`src/rtl/eth_pkg.sv`:
```
// rtl/eth_pkg.sv - shared types and helpers for the Ethernet reset sequencer
package eth_pkg;

  // State encoding is also decoded by debug/ILA logic through state_o.
  typedef enum logic [2:0] {
    S_RESET       = 3'd0,
    S_WAIT_LOCK   = 3'd1,
    S_LOCK_STABLE = 3'd2,
    S_PHY_RST     = 3'd3,
    S_PHY_WAKE    = 3'd4,
    S_RUN         = 3'd5
  } eth_rst_state_t;

  function automatic int max3(input int a, input int b, input int c);
    int m;
    m = (a > b) ? a : b;
    return (m > c) ? m : c;
  endfunction

endpackage

```
`src/rtl/eth_sync_ff.sv`:
```
// rtl/eth_sync_ff.sv - generic N-flop single-bit synchronizer
module eth_sync_ff #(
  parameter int   STAGES  = 2,
  parameter logic RST_VAL = 1'b0
) (
  input  logic clk,
  input  logic rst_n,
  input  logic d_i,
  output logic q_o
);

  logic [STAGES-1:0] sync_q;

  // Shift the asynchronous input through the flop chain; oldest bit is the output.
  always_ff @(posedge clk or negedge rst_n) begin
    if (!rst_n) begin
      sync_q <= {STAGES{RST_VAL}};
    end else begin
      sync_q <= {sync_q[STAGES-2:0], d_i};
    end
  end

  assign q_o = sync_q[STAGES-1];

endmodule

```
`src/rtl/eth_rst_seq.sv`:
```
// rtl/eth_rst_seq.sv - PHY/MAC reset sequencer driven by MMCM lock
module eth_rst_seq
  import eth_pkg::*;
#(
  parameter int SYNC_STAGES        = 2,
  parameter int LOCK_STABLE_CYCLES = 1024,
  parameter int PHY_RST_CYCLES     = 1250000,
  parameter int PHY_WAKE_CYCLES    = 6250000
) (
  input  logic       clk,
  input  logic       rst_n,
  input  logic       clk_locked_i,
  input  logic       soft_rst_i,
  output logic       phy_rst_n_o,
  output logic       mac_rst_o,
  output logic       rst_done_o,
  output logic [2:0] state_o
);

  localparam int MAX_N = max3(LOCK_STABLE_CYCLES, PHY_RST_CYCLES, PHY_WAKE_CYCLES);
  localparam int CNT_W = $clog2(MAX_N) + 1;

  localparam logic [CNT_W-1:0] LS_LAST   = CNT_W'(LOCK_STABLE_CYCLES - 1);
  localparam logic [CNT_W-1:0] RST_LAST  = CNT_W'(PHY_RST_CYCLES - 1);
  localparam logic [CNT_W-1:0] WAKE_LAST = CNT_W'(PHY_WAKE_CYCLES - 1);

  if (SYNC_STAGES < 2) begin : g_bad_sync
    $error("eth_rst_seq: SYNC_STAGES must be >= 2");
  end
  if (LOCK_STABLE_CYCLES < 1 || PHY_RST_CYCLES < 1 || PHY_WAKE_CYCLES < 1) begin : g_bad_cycles
    $error("eth_rst_seq: cycle counts must be >= 1");
  end

  logic            lock_s;
  eth_rst_state_t  state_q, state_d;
  logic [CNT_W-1:0] cnt_q, cnt_d;
  logic            phy_rst_n_q, phy_rst_n_d;
  logic            mac_rst_q, mac_rst_d;
  logic            rst_done_q, rst_done_d;
  logic            restart;

  eth_sync_ff #(
    .STAGES  (SYNC_STAGES),
    .RST_VAL (1'b0)
  ) u_lock_sync (
    .clk   (clk),
    .rst_n (rst_n),
    .d_i   (clk_locked_i),
    .q_o   (lock_s)
  );

  // Next state (lock loss > soft request > timeout), counter and output decode.
  always_comb begin
    state_d = state_q;
    restart = 1'b0;
    cnt_d   = cnt_q;
    unique case (state_q)
      S_RESET:     state_d = S_WAIT_LOCK;
      S_WAIT_LOCK: if (lock_s) state_d = S_LOCK_STABLE;
      S_LOCK_STABLE: begin
        if (!lock_s)               state_d = S_WAIT_LOCK;
        else if (cnt_q == LS_LAST) state_d = S_PHY_RST;
      end
      S_PHY_RST: begin
        if (!lock_s) state_d = S_WAIT_LOCK;
        else if (soft_rst_i) restart = 1'b1;
        else if (cnt_q == RST_LAST) state_d = S_PHY_WAKE;
      end
      S_PHY_WAKE: begin
        if (!lock_s) state_d = S_WAIT_LOCK;
        else if (soft_rst_i) state_d = S_PHY_RST;
        else if (cnt_q == WAKE_LAST) state_d = S_RUN;
      end
      S_RUN: begin
        if (!lock_s)         state_d = S_WAIT_LOCK;
        else if (soft_rst_i) state_d = S_PHY_RST;
      end
      default: state_d = S_RESET;
    endcase

    // Timed states count up from zero; untimed states keep the counter parked at zero.
    if (state_d != state_q || restart) begin
      cnt_d = '0;
    end else if (state_q == S_LOCK_STABLE || state_q == S_PHY_RST || state_q == S_PHY_WAKE) begin
      cnt_d = cnt_q + CNT_W'(1);
    end

    phy_rst_n_d = (state_d == S_PHY_WAKE) || (state_d == S_RUN);
    mac_rst_d   = (state_d != S_RUN);
    rst_done_d  = (state_d == S_RUN);
  end

  // State, counter and registered outputs; reset forces every output to its safe value.
  always_ff @(posedge clk or negedge rst_n) begin
    if (!rst_n) begin
      state_q     <= S_RESET;
      cnt_q       <= '0;
      phy_rst_n_q <= 1'b0;
      mac_rst_q   <= 1'b1;
      rst_done_q  <= 1'b0;
    end else begin
      state_q     <= state_d;
      cnt_q       <= cnt_d;
      phy_rst_n_q <= phy_rst_n_d;
      mac_rst_q   <= mac_rst_d;
      rst_done_q  <= rst_done_d;
    end
  end

  assign phy_rst_n_o = phy_rst_n_q;
  assign mac_rst_o   = mac_rst_q;
  assign rst_done_o  = rst_done_q;
  assign state_o     = state_q;

endmodule

```
`config.mk`:
```
export PLATFORM = asap7
export DESIGN_NAME = eth_rst_seq
export DESIGN_NICKNAME = d
export VERILOG_FILES = /design/src/rtl/eth_pkg.sv /design/src/rtl/eth_sync_ff.sv /design/src/rtl/eth_rst_seq.sv
export SDC_FILE = /design/constraint.sdc
export NUM_CORES = 1
export LEC_CHECK = 0
export BUFFER_PORTS_ARGS = -buffer_cell BUFx2_ASAP7_75t_R
export CORE_ASPECT_RATIO = 0.8
export CORE_UTILIZATION = 35
export CORNER = BC
export DETAILED_ROUTE_END_ITERATION = 7
export SYNTH_ARGS = -nofsm -noshare
export SYNTH_HDL_FRONTEND = slang
export SYNTH_HIERARCHICAL = 1
export SYNTH_MINIMUM_KEEP_SIZE = 0
export SYNTH_SLANG_ARGS = --single-unit
```
`constraint.sdc`:
```
# times in ps, capacitances in fF
create_clock -name clk -period 651 [get_ports clk]
set_input_delay 32.55 -clock clk [delete_from_list [all_inputs] [get_ports clk]]
set_output_delay 32.55 -clock clk [all_outputs]
set_load 2 [all_outputs]
```
-- Word-level counts from Yosys, hierarchy flattened
Cells that the tools add are included.
- add/sub/neg operators: 1
- $mul: 0
- divide/modulo/power cells: 0
- magnitude comparators: 0
- equal/unequal tests: 12
- shift-type cells: 0
- mux-type cells: 17
- bitwise logic cells: 0
- reduce and logical (&&, ||, !) cells: 6
- operators with widths (kind ; count):
    $mux 24 ; 2
    $mux 3 ; 11
    $add 24x1->24 const B ; 1
    $eq 24x10->1 const B ; 1
    $eq 24x21->1 const B ; 1
    $eq 24x23->1 const B ; 1
    $pmux 3 s6 ; 1
    $eq 3x3->1 const B ; 4
    $eq 3x2->1 const B ; 2
    $logic_or 1x1->1 ; 4
    $eq 3x1->1 const B ; 1
    $logic_not 3->1 ; 1
    $mux 1 ; 3
    $ne 3x3->1 ; 1
    $ne 3x3->1 const B ; 1
    $reduce_bool 2->1 ; 1
- register bits: 32
- latch bits: 0
- memory bits (writable): 0
- bits in read-only memories: 0
- memories: 0

-- Longest topological paths before layout
Gate-level depths: netlist of the first run.
- depth after elaboration: 8
- gate-level depth with buffers: 9
- mapped depth without buffers: 7

-- Modules after synthesis
The synthesis of the first run kept the hierarchy.
- by module, submodules not included (module ; times used ; cells each ; area an instance (µm²)):
    eth_rst_seq ; 1 ; 176 ; 25.209
    eth_sync_ff ; 1 ; 5 ; 0.948

-- Least setup slack after synthesis of the first run
OpenSTA, ideal clock, no wires.
- kind: register to register
- from: register cnt_q[1]
- to: register cnt_q[10]
- setup time: 5.0 ps
- data arrival time: 235.3 ps
- required time: 646.0 ps
- path slack: 410.7 ps
- stages on the path, launching flop included: 8
- path buffers: 1
- period minus slack after synthesis: 240.3 ps
- cells stage by stage: DFFASRHQNx1 OR4x1 OR5x1 OR5x1 AO21x1 OA211x2 BUFx6f AND2x2
- cells in the longest elaborated chain, start to end: 8
- elaborated cells on any way between the ends: 18
- RTL lines (element ; RTL line ; text):
    from (decl) ; eth_rst_seq.sv:36 ; logic [CNT_W-1:0] cnt_q, cnt_d;
    from (signal assigned) ; eth_rst_seq.sv:103 ; cnt_q <= cnt_d;
    $eq 24x23->1 or $eq 24x21->1 (tied branches) ; eth_rst_seq.sv:72, eth_rst_seq.sv:67 ;
    $mux 3 (on tied branches) ; eth_rst_seq.sv:72, eth_rst_seq.sv:67 ;
    $mux 3 (on tied branches) ; eth_rst_seq.sv:71, eth_rst_seq.sv:66 ;
    $mux 3 (on tied branches) ; eth_rst_seq.sv:70, eth_rst_seq.sv:65 ;
    $pmux 3 s6 ; eth_rst_seq.sv:57 ; unique case (state_q)
    $ne 3x3->1 ; eth_rst_seq.sv:82 ; if (state_d != state_q || restart) begin
    $logic_or 1x1->1 ; eth_rst_seq.sv:82 ;
    $mux 24 or $reduce_bool 2->1 (tied branches) ; - ;
Several ways; a longest one is shown, not always the timed one. The select of a mux whose other input is x is not followed.
A chain may end at the register's enable or synchronous reset.

-- Final worst setup path of the first run
- from: register cnt_q[1]
- to: register cnt_q[21]
The elaborated chain is that of the path after synthesis.

==> summary.txt, run 1 <==
Yosys
  – Synth Register Bits: 31
  – Count of cell types in the netlist: 27
  – Post-synthesis adder-cell area fraction: 0
  – Post-Synthesis Cell Area: between 20 and 30 sq um
  – Average size of a mapped cell: 0.145 sq um
  – Post-synthesis compound-gate area fraction: 0.102
  – Seq/Total Area, Yosys: 0.449
  – Largest family of logic cells by synthesized area: simple AND/OR/NAND/NOR gates
  – YS warnings: 33
  – Post-synthesis xor/xnor area fraction: 0.0797
  – Post-synthesis cell count: 181
  – Ys flop type: DFFASRHQNx1
  – Post-synthesis simple-gate area fraction: 0.305
  – Ys async rst share: 1.00

Clock tree
  – CTS tree: done
  – Clk sink count: 31
  – Clock Latency Late Sink: 37 ps
  – H-tree levels: 2
  – CTS Buffer Depth: 2
  – Post-CTS setup buffer count: 0
  – TritonCTS Buffers: 5
  – CTS clk-pin slew, worst paths: 22 ps
  – Root buffer cell: BUFx2

STA
  – Endpoints failing setup: 0
  – Relative slew slack: 0.681
  – Fin. Hold Viols: 0
  – Worst-Margin Slew: 102 ps
  – Final worst-path setup slack: 385 ps
  – Max Slew Vio Count: 0
  – Minimum clock period: 266 ps
  – RSZ-0062 raised after global routing: no
  – Clk_skew: approximately 3.3 ps
  – Setup TNS: 0 ps
  – Fmax: roughly 3800 MHz
  – Final worst-path cycle share: 0.409

Global routing
  – Global Route Usage Sum: 0.0505
  – Global-route wire length before repair: roughly 750 um
  – GRT Residual Overflow: 0
  – Pin count of the biggest net entering global routing: 32
  – Number of global-route vias before repair: 1615

Setup path
  – Crit Path Class: reg2reg
  – Worst path required time: 684 ps
  – Crit path DAT: approximately 300 ps
  – Worst reg2reg startpoint: cnt_q[1]
  – Critical path peak fanout: 24
  – Crit path from: cnt_q[1]
  – Worst Setup End Kind: flop
  – Setup crit start kind: flop

Floorplanning
  – CORE AREA: about 73 sq um
  – Rows: 28
  – Die area: 114 sq um
  – Ports: 10
  – Initial Utilization: 0.360
  – Die H: 9.73 um
  – DIE WIDTH: 11.7 um

Detailed routing
  – Routed vias/inst: 6.25
  – M3 WL: about 200 um
  – Drt drc: 0
  – Drt pass-1 iters: 2
  – Drt total wl: 442 um
  – Final ANT Viol Nets: 0
  – DR WL/cell: around 1.6 um
  – Vias: approximately 1700
  – 1st-iter DRT viols: a little under 50
  – M2 Wirelength: 206 um
  – Routed length on M4: 17 um

Placed design
  – PortBufs: 9
  – Placed Area: 28.9 sq um
  – Global placement routability congestion: 0.516
  – DP HPWL: between 300 and 400 um
  – Pre-CTS WS: a little under 400 ps

Final layout
  – Most frequent cells in the layout: DFFASRHQNx1 (31), TIEHIx1 (31), AND3x1 (16), OR3x1 (15), BUFx2 (15)
  – Antenna Cells: 0
  – Share of cells above drive strength 1: 0.271
  – Area grow syn2layout: 13.8%
  – Fillers: around 380
  – Post-route cell area: around 30 sq um
  – NumNets Final: 222

Worst hold path
  – Hold Path Origin: clk_locked_i
  – Tightest Hold Check Type: in2reg

Run
  – Max Cap Viol: 0

Power and ir drop
  – VDD IR-drop max: 0.906 mV
  – Pwr Density: 5030 mW/mm^2
  – Static Leakage: 0.0136 uW

Outcome
  – Status: completed
registers in the layout, summed over array words and instances, names as in the netlist:
register and count:
cnt_q 24, u_lock_sync/sync_q 2, phy_rst_n_o 1, rst_done_o 1
mac_rst_o 1, state_o 2
synth_stat cells (5+ instances only):
master / number / area [sq um]
AND2x2: 13 / 1.14
AND3x1: 16 / 1.40
AO21x1: 9 / 0.787
BUFx2: 7 / 0.510
DFFASRHQNx1: 31 / 11.8
INVx1: 13 / 0.569
NAND2x1: 13 / 1.14
OAI21x1: 5 / 0.583
OR2x2: 6 / 0.525
OR3x1: 15 / 1.31
OR4x1: 9 / 0.919
OR5x1: 7 / 0.816
XOR2x2: 10 / 1.60
layout make-up:
class,instances,area [sq um],area share
Timing Repair Buffer,10,0.729,0.0245
Tap cell,56,1.63,0.0549
Tie cell,31,1.36,0.0456
Multi-Input combinational cell,123,12.7,0.428
Inverter,16,0.773,0.0260
Sequential cell,31,11.8,0.395
Clock buffer,7,0.773,0.0260
critical path, cell delays in order (launching register included):
cell	delay, ps
DFFASRHQNx1	52
OR4x1	36
OR5x1	40
OR5x1	38
AO21x1	16
OA211x2	44
AND2x2	28
metal layers:
metal	GRT usage	vias up	share of wire
M7	0	-	0
M6	0	0	0
M5	0.0174	0	0.029
M4	0.0124	12	0.038
M3	0.0895	59	0.46
M2	0.128	976	0.47
M1	-	665	-
logic make-up (layout without fill, tap and decap cells):
kind of cell / count (synthesis) / count (layout)
simple gates: 86 / 86
flops: 31 / 31
other cells: 2 / 31
xor+xnor: 13 / 13
buf+inv: 25 / 33
compound gates: 24 / 24
worst paths after layout:
path                                    endpoint  slack [ps]  cells past startpoint
min reg2reg                u_lock_sync/sync_q[1]          35                      1
max in group asynchronous              mac_rst_o         598                      1
min                        u_lock_sync/sync_q[0]           4                      2
min in group asynchronous               cnt_q[8]           9                      1
max reg2reg                            cnt_q[21]         385                      6
max                                    cnt_q[21]         385                      6
report_power, final:
group / total, uW / internal, uW / switching, uW
Sequential: 54.5 / 48.7 / 5.84
Combinational: 43.9 / 19.2 / 24.6
Clock: 51.4 / 27.5 / 23.8
Total: 150 / 95.4 / 54.3
repair_timing:
item | CTS | global route
endpoints found under the hold margin | 1 | 0
gates resized for setup | 0 | 0
hold buffers | 1 | 0
stage by stage:
| stage | utilization | total power (uW) | std cells | hold WS, ps |
|---|---|---|---|---|
| after floorplan | - | 99.0 | 210 | 6.76 |
| after global placement | 0.398 | 100 | 266 | 33.9 |
| after detailed placement | 0.398 | 100 | 266 | 33.8 |
| after CTS | 0.410 | 151 | 274 | 3.35 |
| after global routing | 0.410 | 155 | 274 | 2.07 |
| final | 0.410 | 150 | 274 | 3.85 |
(Power assumes the default switching activity.)
==> run 2: changes to the inputs <==
- clock period: 651 -> 250 ps (I/O delays scaled with it)
==> summary.txt, run 2 (synthesized netlist as in run 1, its figures left out) <==
Power and ir drop
  – Pwr Density: 13000 mW/mm^2 (+160%)
  – Static Leakage: 0.0163 uW (+20%)
  – VDD IR-drop max: 3.16 mV (+250%)

Floorplanning
  – CORE AREA: 72.7 sq um (unchanged)
  – Die area: 114 sq um (unchanged)
  – Die H: 9.73 um (unchanged)
  – Ports: 10 (unchanged)
  – Rows: 28 (unchanged)
  – Initial Utilization: 0.360 (unchanged)
  – DIE WIDTH: 11.7 um (unchanged)

Outcome
  – Failing checks: negative hold slack
  – Status: finished with violations

Clock tree
  – Post-CTS resize count: 0 (unchanged)
  – Clk sink count: 31 (unchanged)
  – CTS Buffer Depth: 2 (unchanged)
  – CTS tree: done
  – Root buffer cell: BUFx2
  – Post-CTS setup buffer count: 0 (unchanged)
  – Clock Latency Late Sink: 37 ps (about the same)
  – TritonCTS Buffers: 5 (unchanged)
  – CTS clk-pin slew, worst paths: 21 ps (about the same)
  – H-tree levels: 2 (unchanged)

Detailed routing
  – Vias: 1878 (+9.7%)
  – DR WL/cell: 1.62 um (+0.68%)
  – Final ANT Viol Nets: 0 (unchanged)
  – Drt total wl: 484 um (+9.5%)
  – Drt drc: 0 (unchanged)
  – Routed vias/inst: 6.30 (+0.86%)
  – Drt pass-1 iters: 2 (unchanged)
  – 1st-iter DRT viols: 33 (-33%)

STA
  – Setup TNS: 0 ps (unchanged)
  – Relative slew slack: 0.674 (-0.00725)
  – Fin. Hold Viols: 1 (+1)
  – Fmax: 4050 MHz (+7.9%)
  – Max Slew Vio Count: 0 (unchanged)
  – Clk_skew: 2.98 ps (-0.308 ps)
  – Worst-Margin Slew: 104 ps (+2.32 ps)
  – Final worst-path cycle share: 0.987 (+0.578)
  – Endpoints failing setup: 0 (unchanged)
  – Final worst-path setup slack: 3.27 ps (-381 ps)
  – Worst Hold Margin: -0.447 ps (-4.29 ps)
  – RSZ-0062 raised after global routing: yes
  – Minimum clock period: 247 ps (-19.5 ps)

Global routing
  – Global Route Usage Sum: 0.0546 (+0.00410)
  – Global-route wire length before repair: 795 um (+6.0%)
  – Number of global-route vias before repair: 1690 (+4.6%)
  – Pin count of the biggest net entering global routing: 32 (unchanged)
  – GRT Residual Overflow: 0 (unchanged)

Setup path
  – Critical path peak fanout: 12 (-50%)
  – Crit path DAT: 281 ps (-19 ps)
  – Worst Setup End Kind: flop
  – Setup crit start kind: flop
  – Worst path required time: 284 ps (-400 ps)
  – Crit Path Class: reg2reg

Placed design
  – Pre-CTS WS: -2.52 ps (-393 ps)
  – PortBufs: 9 (unchanged)
  – DP HPWL: 338 um (+5.4%)
  – Placed Area: 30.5 sq um (+5.4%)
  – Global placement routability congestion: 0.501 (-2.9%)

Run
  – Max Cap Viol: 0 (unchanged)

Final layout
  – Most frequent cells in the layout: DFFASRHQNx1 (31), TIEHIx1 (31), BUFx2 (20), BUFx3 (18), AND3x1 (16)
  – Post-route cell area: 31.8 sq um (+6.7%)
  – Largest Register: cnt_q
  – Antenna Cells: 0 (unchanged)
  – Max reg flops: 24 (unchanged)
  – Share of cells above drive strength 1: 0.343 (+0.0723)
  – NumNets Final: 245 (+10%)
  – Area grow syn2layout: 21.4%

Worst hold path
  – Tightest Hold Check Type: in2async
run 2: cell count changes in the layout (fill, tap and decap cells not counted):
cell,delta
BUFx12,-1
BUFx3,+18
OA211x2,+1
BUFx8,+1
BUFx2,+5
run 2: per-layer routing:
layer / GRT usage / part of all wire / vias to the layer above / routed length, um
M7: 0 / 0 / - / 0
M6: 0 / 0 / 0 / 0
M5: 0.0203 / 0.031 / 0 / 15
M4: 0.0135 / 0.068 / 15 / 33
M3: 0.102 / 0.48 / 94 / 231
M2: 0.131 / 0.42 / 1054 / 203
M1: - / - / 715 / -
run 2: final timing paths:
check / from / to / slack (ps) / cells after the start
setup / recovery: cnt_q[0] / cnt_q[21] / 3 / 6
hold / removal: rst_n / u_lock_sync/sync_q[1] / -0.4 / 2
setup reg to reg: cnt_q[0] / cnt_q[21] / 3 / 6
hold reg to reg: u_lock_sync/sync_q[0] / u_lock_sync/sync_q[1] / 35 / 1
max in group asynchronous: rst_n / mac_rst_o / 205 / 2
min in group clk: clk_locked_i / u_lock_sync/sync_q[0] / 8 / 4
run 2: repair_timing:
action / 4_1_cts / 5_1_grt
endpoints found under the setup margin: 13 / 13
pin swaps: 1 / 3
gates cloned: 1 / 0
hold buffers: 5 / 0
endpoints found under the hold margin: 32 / 0
run 2: worst max-delay path, stage by stage, from the launching register on:
cell	delay [ps]
DFFASRHQNx1	46
OR4x1	36
OR5x1	41
OR5x1	37
AO21x1	18
OA211x2	40
AND2x2	23
run 2: layout make-up:
type | count | area (sq um)
fill | 377 | 40.9
multi-input combinational | 124 | 12.9
sequential | 31 | 11.8
timing repair buffer | 32 | 2.60
tap | 56 | 1.63
tie | 31 | 1.36
clock buffer | 8 | 0.787
inverter | 16 | 0.773
run 2: per-stage QoR:
step            util  cells  hold slack, ps  power [uW]
3_5_place_dp   0.420    284            13.8         278
2_1_floorplan      -    210           -13.3         258
3_3_place_gp   0.420    284            13.8         277
4_1_cts        0.437    298            2.14         416
5_1_grt        0.437    298            1.29         428
6_report       0.437    298          -0.447         414
run 2: power breakdown:
group | switching (uW) | internal [uW] | leakage (uW)
clock network | 63.6 | 67.7 | 0.000565
registers | 7.84 | 127 | 0.00319
logic | 80.6 | 67.1 | 0.0126
==> run 3: changes to the inputs <==
- REMOVE_ABC_BUFFERS: default -> 1
==> summary.txt, run 3 (synthesized netlist as in run 1, its figures left out) <==
Outcome
  – Status: completed

Power and ir drop
  – Sequential power share: 0.322 (-0.003)
  – VDD IR-drop max: 3.57 mV (+13%)
  – Clock Power Share: 0.313 (-0.004)
  – Pwr Density: 13000 mW/mm^2 (-0.23%)
  – Sw frac: 0.374 (+0.00583)
  – Internal: 259 uW (-0.92%)
  – Power share of the combinational group: 0.365 (+0.008)
  – Switch Pwr: 154 uW (+1.6%)
  – Final Power: 414 uW (about the same)
  – Static Leakage: 0.0164 uW (+0.71%)

Setup path
  – Crit path from: cnt_q[1]
  – Slowest stage delay, CP: 45 ps (about the same)
  – Crit Path Class: reg2reg
  – Most frequent CP cell: OR5x1
  – Worst reg2reg startpoint: cnt_q[1]
  – Critical path peak fanout: 24 (+12)
  – Worst path required time: 285 ps (about the same)
  – Worst Setup End Kind: flop
  – Crit path DAT: 280 ps (about the same)
  – Cell chain of the critical path: OR4x1 > OR5x1 > OR5x1 > AO21x1 > OA211x2 > BUFx6f > AND2x2
  – Setup crit start kind: flop
  – CP max stage cell: DFFASRHQNx1

Floorplanning
  – DIE WIDTH: 11.7 um (unchanged)
  – Ports: 10 (unchanged)
  – Initial Utilization: 0.360 (unchanged)
  – Rows: 28 (unchanged)
  – Die H: 9.73 um (unchanged)
  – CORE AREA: 72.7 sq um (unchanged)
  – Die area: 114 sq um (unchanged)

Final layout
  – Area grow syn2layout: 21.7%
  – Share of cells above drive strength 1: 0.346 (+0.00270)
  – Largest Register: cnt_q
  – Most frequent cells in the layout: DFFASRHQNx1 (31), TIEHIx1 (31), BUFx2 (21), BUFx3 (18), AND3x1 (16)
  – Antenna Cells: 0 (unchanged)
  – Max reg flops: 24 (unchanged)
  – Post-Route Utilization: 0.438 (+0.00100)
  – NumNets Final: 246 (+0.41%)

STA
  – Fin. Hold Viols: 0 (-1)
  – Endpoints failing setup: 0 (unchanged)
  – Worst-Margin Slew: 107 ps (+3.15 ps)
  – Max Slew Vio Count: 0 (unchanged)
  – RSZ-0062 raised after global routing: no
  – Fmax: 4070 MHz (+0.49%)
  – Relative slew slack: 0.664 (-0.00986)
  – Final worst-path cycle share: 0.982 (-0.00480)
  – Minimum clock period: 246 ps (-1.20 ps)
  – Worst Hold Margin: 5.99 ps (+6.44 ps)
  – Clk_skew: 4.23 ps (+1.25 ps)
  – Setup TNS: 0 ps (unchanged)

Clock tree
  – Post-CTS resize count: 0 (unchanged)
  – Clock Latency Late Sink: 38 ps (about the same)
  – H-tree levels: 2 (unchanged)
  – CTS tree: done
  – CTS Buffer Depth: 2 (unchanged)
  – TritonCTS Buffers: 5 (unchanged)
  – Root buffer cell: BUFx2
  – CTS clk-pin slew, worst paths: 25 ps (+4 ps)
  – Clk sink count: 31 (unchanged)

Detailed routing
  – 1st-iter DRT viols: 35 (+6.1%)
  – Drt drc: 0 (unchanged)
  – Vias: 1846 (-1.7%)
  – Drt total wl: 472 um (-2.5%)
  – Drt pass-1 iters: 4 (+2)
  – Routed vias/inst: 6.17 (-2.0%)
  – DR WL/cell: 1.58 um (-2.8%)
  – M2 Wirelength: 208 um (+2.5%)
  – M3 WL: 219 um (-5.2%)
  – Final ANT Viol Nets: 0 (unchanged)
  – Routed length on M4: 35 um (+6.1%)

Global routing
  – Pin count of the biggest net entering global routing: 32 (unchanged)
  – Number of global-route vias before repair: 1684 (-0.36%)
  – Global Route Usage Sum: 0.0528 (-0.00180)
  – GRT Residual Overflow: 0 (unchanged)
  – Global-route wire length before repair: 781 um (-1.8%)

Placed design
  – PortBufs: 9 (unchanged)
  – Global placement routability congestion: 0.509 (+1.6%)
  – DP HPWL: 337 um (-0.27%)

Worst hold path
  – Tightest Hold Check Type: in2reg
  – Hold Path Origin: clk_locked_i

Run
  – Max Cap Viol: 0 (unchanged)
-- run 3: path summary, 6_finish.rpt --
path                       slack [ps]  cells past startpoint               endpoint
hold reg to reg                    35                      1  u_lock_sync/sync_q[1]
min in group asynchronous           9                      3             state_o[1]
setup / recovery                    4                      7              cnt_q[16]
hold / removal                      6                      4  u_lock_sync/sync_q[0]
setup reg to reg                    4                      7              cnt_q[16]
max in group asynchronous         199                      3              mac_rst_o
-- run 3: power by group through the flow --
stage	clock network [uW]	registers [uW]	logic [uW]
floorplan	0	144	94.9
global placement	0	137	148
detailed placement	0	137	149
CTS	131	133	151
global route	137	134	158
finish	129	133	151
-- run 3: repair_timing --
item | in CTS | in global routing
setup buffers | 0 | 2
hold buffers | 5 | 1
endpoints found under the hold margin | 32 | 1
endpoints found under the setup margin | 0 | 8
-- run 3: layout make-up --
type / count / area (sq um)
Inverter: 16 / 0.773
Tap cell: 56 / 1.63
Clock buffer: 7 / 0.671
Clock inverter: 1 / 0.0875
Fill cell: 385 / 40.8
Multi-Input combinational cell: 123 / 12.7
Timing Repair Buffer: 34 / 2.81
Tie cell: 31 / 1.36
Sequential cell: 31 / 11.8
-- run 3: critical path, delay by kind of cell, from the launching register on --
kind | cells | cell delay, ps
AOI/OAI and AO/OA | 2 | 42
and+or+nand+nor | 4 | 132
DFF | 1 | 45
buffers and inverters | 1 | 19
-- run 3: stage by stage --
stage,setup WS (ps),instances,area (sq um)
floorplan,6.52,201,26.6
global placement,8.56,283,30.5
detailed placement,7.14,283,30.5
CTS,3.10,296,31.6
global route,0.200,299,31.8
finish,4.48,299,31.8
-- run 3: layer usage --
metal / part of all wire / GRT usage / vias to the layer above
M1: - / - / 714
M2: 0.44 / 0.128 / 1040
M3: 0.46 / 0.0976 / 83
M4: 0.074 / 0.0174 / 9
M5: 0.017 / 0.0149 / 0
M6: 0 / 0 / 0
M7: 0 / 0 / -
